**src/rtl/ram_param_clr.sv**
```systemverilog
// Single-port-address RAM with registered read data and a clear sweep that zeroes every word.
// Reads: one-cycle latency; accesses during a sweep (or on a clr edge) are dropped and flagged.
module ram_param_clr #(
    parameter int WIDTH  = 16,
    parameter int ADDR_W = 6
) (
    input  logic              clk,
    input  logic              rst,
    input  logic              r,
    input  logic              w,
    input  logic [ADDR_W-1:0] addr,
    input  logic [WIDTH-1:0]  D,
    input  logic              clr,
    output logic [WIDTH-1:0]  o,
    output logic              valid,
    output logic              busy,
    output logic              drop
);

    localparam int DEPTH = 1 << ADDR_W;

    typedef enum logic {
        INIT = 1'b0,
        RUN  = 1'b1
    } state_t;

    state_t              state_q, state_d;
    logic [ADDR_W-1:0]   cnt_q, cnt_d;
    logic [WIDTH-1:0]    o_q, o_d;
    logic                valid_q, valid_d;
    logic                drop_q, drop_d;

    logic [WIDTH-1:0]    mem [DEPTH];
    logic                acc;
    logic                mem_we;
    logic [ADDR_W-1:0]   mem_wa;
    logic [WIDTH-1:0]    mem_wd;

    always_comb begin
        state_d = state_q;
        cnt_d   = cnt_q;
        o_d     = o_q;
        acc     = (state_q == RUN) && !clr;
        valid_d = acc && r;
        drop_d  = (r || w) && !acc;
        mem_we  = 1'b0;
        mem_wa  = addr;
        mem_wd  = D;

        if (state_q == INIT) begin
            if (clr) begin
                cnt_d = '0;
            end else begin
                mem_we = 1'b1;
                mem_wa = cnt_q;
                mem_wd = '0;
                cnt_d  = cnt_q + ADDR_W'(1);
                if (cnt_q == '1) begin
                    state_d = RUN;
                end
            end
        end else if (clr) begin
            state_d = INIT;
            cnt_d   = '0;
        end else begin
            // Read uses the pre-edge contents, so a same-address write is read-first.
            if (r) begin
                o_d = mem[addr];
            end
            mem_we = w;
        end
    end

    always_ff @(posedge clk) begin
        if (mem_we && !rst) begin
            mem[mem_wa] <= mem_wd;
        end
    end

    always_ff @(posedge clk or posedge rst) begin
        if (rst) begin
            state_q <= INIT;
            cnt_q   <= '0;
            o_q     <= '0;
            valid_q <= 1'b0;
            drop_q  <= 1'b0;
        end else begin
            state_q <= state_d;
            cnt_q   <= cnt_d;
            o_q     <= o_d;
            valid_q <= valid_d;
            drop_q  <= drop_d;
        end
    end

    assign o     = o_q;
    assign valid = valid_q;
    assign drop  = drop_q;
    assign busy  = (state_q == INIT);

endmodule

```
**config.mk**
```make
export PLATFORM = asap7
export DESIGN_NAME = ram_param_clr
export DESIGN_NICKNAME = d
export VERILOG_FILES = /design/src/rtl/ram_param_clr.sv
export SDC_FILE = /design/constraint.sdc
export NUM_CORES = 1
export LEC_CHECK = 0
export BUFFER_PORTS_ARGS = -buffer_cell BUFx4_ASAP7_75t_R
export CELL_PAD_IN_SITES_DETAIL_PLACEMENT = 1
export CELL_PAD_IN_SITES_GLOBAL_PLACEMENT = 2
export CORE_UTILIZATION = 44
export CORNER = BC
export CTS_BUF_LIST = BUFx8_ASAP7_75t_R
export CTS_CLUSTER_SIZE = 8
export DETAILED_ROUTE_END_ITERATION = 16
export GPL_TIMING_DRIVEN = 1
export HOLD_SLACK_MARGIN = 15.0
export PLACE_DENSITY = 0.95
export REMOVE_ABC_BUFFERS = 1
export SLEW_MARGIN = 20
export SYNTH_ARGS = -nofsm -noshare
export SYNTH_HDL_FRONTEND = slang
export SYNTH_SLANG_ARGS = --single-unit
```
**constraint.sdc**
```tcl
# times in ps, capacitances in fF
create_clock -name clk -period 290 [get_ports clk]
set_clock_uncertainty 20 [all_clocks]
set_input_delay 58 -clock clk [delete_from_list [all_inputs] [get_ports clk]]
set_output_delay 58 -clock clk [all_outputs]
set_load 2 [all_outputs]
```
==> out/results.tsv, run 1 <==
metric	value	unit
status	complete, no violations	
GRT Total Usage	0.121	
Diodes inserted	0	
Final Setup Violations	0	
largest family of logic cells by synthesized area	compound AO/OA/AOI/OAI gates	
Yosys reg bits	1049	
TNS Setup	0	ps
VDD IR max	5.97	mV
wire per inst	3.03	um
HPWL after DPL	13100	um
worst reg2reg path endpoint	mem[34][5]	
Worst setup SP type	flop	
number of fill cells in the layout	10300	
simple-gate share of the synthesized area	0.213	
# rows	149	
setup slack, reg-to-reg	14	ps
critical-path cell list	BUFx6f > NAND2x1 > OAI21x1 > OA211x2 > BUFx6f > AND2x4 > NOR2x1 > AO21x1	
Seq pwr share	0.505	
Slew @ Worst Pin	106	ps
DR vias	50500	
initial core utilization	0.444	
final instance area	777	sq um
core area	1630	sq um
syn_area_per_cell	0.129	sq um
largest net degree at the start of global routing	37	
# IOs	46	
Worst-Skew Late Latency	87	ps
Post-synth top flop	DFFHQNx1	
count of input and output buffers	45	
yosys warns	1	
DR vias/cell	8.19	
Final Hold Vio Count	0	
WP data required	339	ps
post-synthesis compound-gate area fraction	0.272	
highest clock rate	3.63	GHz
min cycle time layout	276	ps
clock slew at reported path FFs	11	ps
FFs w/ async S/R, synth	0.0238	
Initial DRT Pass Iterations	5	
Die Wd	42.5	um
Clk pwr share	0.314	
CP arrival	325	ps
CTS tree	built	
Nets	5791	
Hold WS	23.2	ps
vias in the first global route	46100	
Pins Over Slew Limit	0	
internal power	10400	uW
Post-Route Utilization	0.478	
LEAKAGE	0.504	uW
Remaining Overflow, GRT	0	
synthesized instance count	5605	
relative slew slack	0.670	
Layout Area Growth over Synthesis	7.59	%
CP Max Fanout	32	
area post-placement	745	sq um
clk root buf	BUFx8	
CTS buffer count	149	
crit path capture type	flop	
Hold WC Path Type	input pin to async pin	
Distinct cells, synth	37	
Max clock buf depth	3	
post-synthesis adder-cell area fraction	0	
RSZ-0062 raised after global routing	false	
initial drt markers	1336	
combinational power share	0.182	
sequential-to-total area share from yosys stat	0.426	
CP max stage cell	DFFASRHQNx1	
antenna-violating nets left	0	
r2r worst-path depth	8	
worst path bufs/invs	2	
final WL	18700	um
Die Y	42.5	um
drt drc	0	
Sink Count	1049	
reg2reg start	state_q	
xor/xnor cell area share of the yosys netlist	0.000666	
CP max stage delay	49	ps
final estimated routing congestion in global placement	0.617	
Die ar.	1810	sq um
MaxCap Viol Count	0	
WS Path Type	flop to flop	
Psw	3700	uW
Power Dens Cells	18100	nW/um^2
cell area after synthesis	722	sq um
H-tree Lvls	4	
post_cts resized	0	
Period Utilization, post-route	0.951	
Top cell by count, worst path	BUFx6f	
Switching Fraction	0.262	
first-pass GRT wire length	27200	um
share of layout cells above drive strength 1	0.282	
delay-heaviest family, CP	simple AND/OR/NAND/NOR gates	
==> state kept, by name, summed over array words and instances (netlist names) <==
| register | flops |
|---|---|
| valid | 1 |
| mem | 1024 |
| drop | 1 |
| state_q | 1 |
| cnt_q | 6 |
| o | 16 |
==> worst max-delay path by stage <==
| stage | startpoint | endpoint | slack (ps) | cells past startpoint |
|---|---|---|---|---|
| after floorplan | addr[2] | mem[27][15] | -198 | 5 |
| after global placement | addr[0] | o[2] | -27 | 9 |
| after detailed placement | addr[1] | o[6] | -24 | 9 |
| after CTS | o[11] | o[11] | 20 | 2 |
| after global routing | state_q | mem[10][12] | 10 | 8 |
| final | state_q | mem[34][5] | 14 | 8 |
==> power groups by stage <==
stage / Clock (uW) / Combinational, uW / Sequential (uW)
floorplan: 0 / 1990 / 7200
global placement: 0 / 2490 / 7250
detailed placement: 0 / 2520 / 7260
CTS: 4430 / 2550 / 7110
global route: 4610 / 2660 / 7140
finish: 4420 / 2560 / 7110
==> placed cells by master (no fill, tap or decap), types with 5 or more instances in the layout <==
cell type     instances
AOI211x1             18
CKINVDCx6p67          5
DFFHQNx1           1024
OAI21x1              88
OR2x2               106
DFFASRHQNx1          25
OA222x2               5
AND2x2               56
BUFx3               196
NAND2x1             501
AO31x2               12
BUFx8               149
AND2x4               31
AND3x1              103
INVx1               436
BUFx6f              225
OA211x2             353
OA221x2              37
OA21x2              272
AO221x1              86
OR3x1                41
AO21x2               60
BUFx2                41
AND4x1                6
INVx4                 8
NOR2x1              857
TIEHIx1              25
OR4x1                28
AO21x1              921
BUFx4                44
OA22x2               13
==> cell families (layout without fill, tap and decap cells) <==
logic type | Yosys count | after routing
buffers and inverters | 951 | 1115
XOR/XNOR | 3 | 3
AO/OA/AOI/OAI | 1868 | 1868
flip-flops | 1049 | 1049
other | 1 | 25
AND/OR/NAND/NOR | 1733 | 1733
==> per-layer routing <==
metal / wire length [um] / GRT usage
M7: 0 / 0
M6: 8 / 0
M5: 372 / 0.0209
M4: 2270 / 0.0346
M3: 9040 / 0.247
M2: 6970 / 0.287
==> cell usage after synthesis, types with 60 or more instances <==
| cell | number | area [sq um] |
|---|---|---|
| AO21x1 | 921 | 80.6 |
| OR2x2 | 106 | 9.27 |
| BUFx3 | 129 | 11.3 |
| BUFx2 | 338 | 24.6 |
| NAND2x1 | 501 | 43.8 |
| NOR2x1 | 858 | 75.1 |
| AO221x1 | 86 | 12.5 |
| OA21x2 | 272 | 27.8 |
| AO21x2 | 60 | 6.12 |
| OA211x2 | 353 | 41.2 |
| DFFHQNx1 | 1024 | 299 |
| OAI21x1 | 88 | 10.3 |
| AND3x1 | 103 | 9.01 |
| INVx1 | 422 | 18.5 |
==> stage by stage <==
| step | setup WS (ps) | instances | total power, uW |
|---|---|---|---|
| 2_1_floorplan | -198 | 5106 | 9200 |
| 3_3_place_gp | -27.2 | 5945 | 9740 |
| 3_5_place_dp | -23.9 | 5945 | 9780 |
| 4_1_cts | 20.0 | 6166 | 14100 |
| 5_1_grt | 10.2 | 6166 | 14400 |
| 6_report | 14.2 | 6166 | 14100 |
==> worst register-to-register path, stage delays in order (launching register included) <==
cell and delay, ps:
DFFASRHQNx1 49, BUFx6f 24, NAND2x1 23, OAI21x1 13
OA211x2 34, BUFx6f 17, AND2x4 32, NOR2x1 35
AO21x1 15
==> area by class of cell <==
type                    instances  area [sq um]  area share
multi-input cells            3604           351       0.451
flip-flops and latches       1049           308       0.396
repair buffers                507          57.7      0.0742
clock buffers                 149          26.1      0.0335
inverters                     428          18.9      0.0243
well taps                     373          10.9      0.0140
clock inverters                31          3.69     0.00475
tie cells                      25          1.09     0.00141
==> timing repair <==
action                    in CTS  in global routing
setup buffers                  0                  0
hold endpoints to repair     204                  0
hold buffers                  41                  0
No activity file was read; power rests on OpenSTA's default activity.
==> run 2: changes to the inputs <==
- ABC_AREA: unset -> 1
- CORE_UTILIZATION: 44 -> 47
- clock period: 290 -> 330 ps (I/O delays scaled with it)
==> run 2 against run 1 <==
  * Maximum frequency fell by 8.2%
  * Area after synthesis rose by 6.0%
  * Sequential power fell by 18%
  * First-iteration DRC count fell by 26%
  * Setup slack improved by 15 ps
  * Worst hold slack improved by 1.4 ps
  * Sequential share of layout area fell by 1.7 points
  * Die area fell by 0.76%
  * Largest power group unchanged
  * Highest routed layer is now M5
==> out/results.tsv, run 2 <==
metric	value	unit	change
Largest Register	mem		unchanged
status	complete, no violations		unchanged
post_cts resized	0		unchanged
CTS tree	built		unchanged
FFs w/ async S/R, synth	0.0238		unchanged
Final Hold Vio Count	0		unchanged
Worst-Skew Late Latency	85	ps	was 87 ps
HPWL after DPL	13600	um	was 13100 um
VDD IR max	3.74	mV	was 5.97 mV
Final WS setup	29.5	ps	was 14.2 ps
worst reg2reg path endpoint	mem[6][10]		was mem[34][5]
H-tree Lvls	4		unchanged
initial core utilization	0.472		was 0.444
initial drt markers	989		was 1336
Slew @ Worst Pin	227	ps	was 106 ps
Max clock buf depth	3		unchanged
most frequent cells in the layout	1055 x NOR2x1, 1024 x DFFHQNx1, 995 x AO21x1, 660 x INVx1, 544 x NAND2x1		was 1024 x DFFHQNx1, 921 x AO21x1, 857 x NOR2x1, 501 x NAND2x1, 436 x INVx1
Initial DRT Pass Iterations	6		was 5
Sink Count	1049		unchanged
Seq pwr share	0.494		was 0.505
CTS buffer count	149		unchanged
r2r worst-path depth	10		was 8
wire per inst	3.00	um	was 3.03 um
Die Y	42.4	um	was 42.5 um
Worst setup SP type	flop		unchanged
hold path start	mem[34][0]		
final estimated routing congestion in global placement	0.597		was 0.617
Distinct cells, synth	33		was 37
CP max stage cell	DFFASRHQNx1		unchanged
syn_area_per_cell	0.123	sq um	was 0.129 sq um
Nets	6355		was 5791
Layout Area Growth over Synthesis	6.16	%	was 7.59%
hold worst-path end	mem[34][0]		
synthesized instance count	6242		was 5605
core area	1620	sq um	was 1630 sq um
largest net degree at the start of global routing	65		was 37
Reg area	308	sq um	unchanged
Remaining Overflow, GRT	0		unchanged
internal power	8640	uW	was 10400 uW
CP max stage delay	46	ps	was 49 ps
worst path bufs/invs	2		unchanged
multi-input logic area	386	sq um	was 351 sq um
crit path capture type	flop		unchanged
final WL	20200	um	was 18700 um
main area contributors after synthesis	DFFHQNx1 39%, NOR2x1 12%, AO21x1 11%, NAND2x1 6.2%, AOI21x1 6.2%		was DFFHQNx1 41%, AO21x1 11%, NOR2x1 10%, NAND2x1 6.1%, OA211x2 5.7%
# IOs	46		unchanged
Tot Pwr	11800	uW	was 14100 uW
DR vias/cell	8.05		was 8.19
Power Dens Cells	14500	nW/um^2	was 18100 nW/um^2
DR vias	54100		was 50500
number of fill cells in the layout	10800		was 10300
commonest non-fill, non-tap cell in the layout	NOR2x1		was DFFHQNx1
Final Setup Violations	0		unchanged
reg2reg start	state_q		unchanged
critical-path cell list	INVx2 > NOR2x2 > NAND2x2 > OAI21x1 > NAND2x2 > NOR2x2 > NAND2x1 > BUFx6f > NOR2x1 > AO21x1		was BUFx6f > NAND2x1 > OAI21x1 > OA211x2 > BUFx6f > AND2x4 > NOR2x1 > AO21x1
Switching Fraction	0.269		was 0.262
Yosys reg bits	1049		unchanged
WS Path Type	flop to flop		unchanged
Commonest cells post-synth	1055 x NOR2x1, 1024 x DFFHQNx1, 995 x AO21x1		was 1024 x DFFHQNx1, 921 x AO21x1, 858 x NOR2x1
CP Max Fanout	32		unchanged
relative slew slack	0.291		was 0.670
Clk pwr share	0.330		was 0.314
delay-heaviest family, CP	simple AND/OR/NAND/NOR gates		unchanged
RSZ-0062 raised after global routing	false		unchanged
MaxCap Viol Count	0		unchanged
clk root buf	BUFx8		unchanged
LEAKAGE	0.517	uW	was 0.504 uW
count leader, synth	NOR2x1		was DFFHQNx1
top-area cell type share of the netlist area	0.390		was 0.413
Hold WC Path Type	flop to flop		was input pin to async pin
first-pass GRT wire length	29600	um	was 27200 um
Die ar.	1790	sq um	was 1810 sq um
TNS Setup	0	ps	unchanged
share of layout cells above drive strength 1	0.189		was 0.282
combinational power share	0.176		was 0.182
dpl ws	2.90	ps	was -23.9 ps
cell area after synthesis	766	sq um	was 722 sq um
count of input and output buffers	45		unchanged
highest clock rate	3.33	GHz	was 3.63 GHz
sequential-to-total area share from yosys stat	0.402		was 0.426
# rows	149		unchanged
WP data required	387	ps	was 339 ps
Diodes inserted	0		unchanged
Post-Route Utilization	0.501		was 0.478
Pins Over Slew Limit	0		unchanged
yosys warns	1		unchanged
min cycle time layout	301	ps	was 276 ps
Period Utilization, post-route	0.911		was 0.951
vias in the first global route	49300		was 46100
Post-synth top flop	DFFHQNx1		unchanged
GRT Total Usage	0.134		was 0.121
drt drc	0		unchanged
clock slew at reported path FFs	12	ps	was 11 ps
area leader, netlist	DFFHQNx1		unchanged
Psw	3180	uW	was 3700 uW
Post-CTS Setup Bufs	0		unchanged
CP arrival	357	ps	was 325 ps
Hold Crit Depth	2		
max FFs per register	1024		unchanged
setup slack, reg-to-reg	29	ps	was 14 ps
Die Wd	42.4	um	was 42.5 um
CTS Hold Bufs	14		was 41
antenna-violating nets left	0		unchanged
run 2: worst reg2reg max path, stage delays in order, from the launching register on:
cell and delay, ps:
DFFASRHQNx1 46, INVx2 11, NOR2x2 20, NAND2x2 22
OAI21x1 18, NAND2x2 27, NOR2x2 37, NAND2x1 27
BUFx6f 26, NOR2x1 26, AO21x1 17
run 2: stage by stage:
step	std cells	hold slack (ps)	area, sq um
floorplan	5750	23.0	725
global placement	6536	24.0	783
detailed placement	6536	24.0	783
CTS	6727	15.4	813
global route	6727	18.1	813
finish	6727	24.6	813
run 2: worst max-delay path by stage:
stage / startpoint / endpoint / slack (ps) / cells past startpoint
floorplan: addr[0] / o[0] / -753 / 9
global placement: addr[0] / o[1] / 6 / 12
detailed placement: addr[0] / o[1] / 3 / 12
CTS: state_q / mem[38][8] / 42 / 10
global route: state_q / mem[38][4] / 25 / 10
finish: state_q / mem[6][10] / 29 / 10
run 2: cell families (layout without fill, tap and decap cells):
group,count (synthesis),after routing,share of synthesized area
AOI/OAI and AO/OA,2272,2272,0.301
xor gates and xnor gates,2,2,0.000419
and+or+nand+nor,1724,1724,0.202
buffers and inverters,1194,1282,0.0935
DFF,1049,1049,0.402
other,1,25,0.0000571
run 2: per-layer routing:
layer	track usage	vias to the layer above	wire length, um
M7	0	-	0
M1	-	20000	-
M5	0.0216	0	409
M4	0.0342	312	2350
M3	0.275	3017	9890
M6	0	0	0
M2	0.319	30800	7510
run 2: power groups by stage:
stage | Sequential [uW] | Clock [uW] | Combinational, uW
2_1_floorplan | 5950 | 0 | 1840
3_3_place_gp | 5970 | 0 | 2030
3_5_place_dp | 5980 | 0 | 2050
4_1_cts | 5840 | 3910 | 2070
5_1_grt | 5860 | 4070 | 2160
6_report | 5840 | 3900 | 2080
run 2: layout make-up:
| class | instances | area share |
|---|---|---|
| multi-input combinational | 3998 | 0.475 |
| sequential | 1049 | 0.379 |
| timing repair buffer | 427 | 0.0589 |
| inverter | 678 | 0.0372 |
| clock buffer | 155 | 0.0334 |
| tap | 373 | 0.0134 |
| clock inverter | 22 | 0.00194 |
| tie | 25 | 0.00135 |
==> run 3: changes to the inputs <==
- RECOVER_POWER: unset -> 50
==> run 3 against run 2 <==
  * Count of clock-buffer cells in the layout did not move
  * Non-clock buffer count did not move
  * Die area did not move
  * Maximum frequency fell by 3.9%
  * Clock power barely moved
  * Final cell count did not move
  * Global-route usage did not move
  * First-iteration DRC count fell by 4.1%
  * Sequential power barely moved
  * Critical endpoint is now mem[7][13]
  * Largest cell class unchanged
  * Largest power group unchanged
==> out/results.tsv, run 3 (same netlist as run 2, synthesis figures left out) <==
metric	value	unit	change
status	complete, no violations		unchanged
CP Max Fanout	18		was 32
MaxCap Viol Count	0		unchanged
RSZ-0062 raised after global routing	false		unchanged
Die ar.	1790	sq um	unchanged
Switching Fraction	0.269		about the same
Final Setup Violations	0		unchanged
core area	1620	sq um	unchanged
Final Hold Vio Count	0		unchanged
Post-Route Utilization	0.497		was 0.501
post_cts resized	0		unchanged
Sink Count	1049		unchanged
Seq pwr share	0.494		about the same
initial drt markers	948		was 989
CTS tree	built		unchanged
Slew @ Worst Pin	226	ps	was 227 ps
Layout Area Growth over Synthesis	5.27	%	was 6.16%
Post-CTS Setup Bufs	0		unchanged
drt drc	0		unchanged
Hold WS	24.6	ps	about the same
CP arrival	369	ps	was 357 ps
DR vias/cell	8.05		about the same
Power Dens Cells	14700	nW/um^2	was 14500 nW/um^2
DR vias	54100		about the same
VDD IR max	3.74	mV	about the same
min cycle time layout	313	ps	was 301 ps
highest clock rate	3.20	GHz	was 3.33 GHz
wire per inst	3.00	um	about the same
clock slew at reported path FFs	11	ps	was 12 ps
Die Wd	42.4	um	unchanged
Pins Over Slew Limit	0		unchanged
commonest non-fill, non-tap cell in the layout	NOR2x1		unchanged
internal power	8630	uW	was 8640 uW
max FFs per register	1024		unchanged
Hold WC Path Type	flop to flop		unchanged
CTS buffer count	149		unchanged
count of input and output buffers	45		unchanged
GRT Total Usage	0.134		unchanged
Initial DRT Pass Iterations	4		was 6
final estimated routing congestion in global placement	0.597		unchanged
largest net degree at the start of global routing	65		unchanged
vias in the first global route	49300		unchanged
initial core utilization	0.472		unchanged
WS Path Type	flop to flop		unchanged
Largest Register	mem		unchanged
antenna-violating nets left	0		unchanged
Psw	3180	uW	about the same
Max clock buf depth	3		unchanged
Worst setup SP type	flop		unchanged
first-pass GRT wire length	29600	um	unchanged
Period Utilization, post-route	0.947		was 0.911
relative slew slack	0.295		was 0.291
clk root buf	BUFx8		unchanged
crit path capture type	flop		unchanged
number of fill cells in the layout	10900		was 10800
Remaining Overflow, GRT	0		unchanged
combinational power share	0.175		was 0.176
# IOs	46		unchanged
# rows	149		unchanged
Diodes inserted	0		unchanged
LEAKAGE	0.503	uW	was 0.517 uW
share of layout cells above drive strength 1	0.182		was 0.189
Clk pwr share	0.331		was 0.330
Die Y	42.4	um	unchanged
WP data required	386	ps	was 387 ps
HPWL after DPL	13600	um	unchanged
final WL	20200	um	about the same
H-tree Lvls	4		unchanged
Worst-Skew Late Latency	85	ps	about the same
most frequent cells in the layout	1059 x NOR2x1, 1024 x DFFHQNx1, 995 x AO21x1, 670 x INVx1, 575 x NAND2x1		was 1055 x NOR2x1, 1024 x DFFHQNx1, 995 x AO21x1, 660 x INVx1, 544 x NAND2x1
Nets	6355		unchanged
run 3: area by class of cell:
cell class	instances	area [sq um]	area share
Clock buffer	155	27.1	0.0337
Clock inverter	22	1.57	0.00195
Inverter	678	30.1	0.0373
Multi-Input combinational cell	3998	384	0.476
Sequential cell	1049	308	0.382
Tap cell	373	10.9	0.0135
Tie cell	25	1.09	0.00136
Timing Repair Buffer	427	43.4	0.0539
run 3: final timing paths:
path / from / to / depth (start not counted) / slack, ps
setup reg to reg: state_q / mem[7][13] / 8 / 17
setup / recovery: state_q / mem[7][13] / 8 / 17
hold / removal: mem[34][0] / mem[34][0] / 2 / 25
max in group asynchronous: rst / o[0] / 6 / 213
min in group asynchronous: rst / drop / 6 / 43
hold reg to reg: mem[34][0] / mem[34][0] / 2 / 25
run 3: power groups by stage:
stage / clock, uW / combinational (uW) / sequential (uW)
after global placement: 0 / 2030 / 5970
after global routing: 4070 / 2150 / 5860
after CTS: 3910 / 2070 / 5840
final: 3910 / 2060 / 5840
after detailed placement: 0 / 2050 / 5980
after floorplan: 0 / 1840 / 5950
run 3: per-stage QoR:
stage	std cells	total power, uW	setup WS, ps	setup TNS [ps]	instance area, sq um
after floorplan	5750	7790	-753	-609341	725
after global placement	6536	8000	5.50	0	783
after detailed placement	6536	8030	2.90	0	783
after CTS	6727	11800	41.8	0	813
after global routing	6727	12100	13.3	0	806
final	6727	11800	17.3	0	806
run 3: repair_timing:
| item | in CTS | in global routing |
|---|---|---|
| setup endpoints to repair | 0 | 0 |
| endpoints found under the hold margin | 37 | 0 |
| hold buffers | 14 | 0 |
run 3: critical path: stages, from the launching register on:
cell and delay, ps:
DFFASRHQNx1 42, INVx1 12, NOR2x2 22, BUFx2 44, NOR2x1 26, INVx1 46
BUFx6f 32, NOR2x1 17, AO21x1 18
run 3: layer usage:
layer	track usage	wire length, um	part of all wire
M5	0.0216	413	0.020
M6	0	3	0.00015
M4	0.0342	2350	0.12
M3	0.275	9890	0.49
M7	0	0	0
M2	0.319	7530	0.37
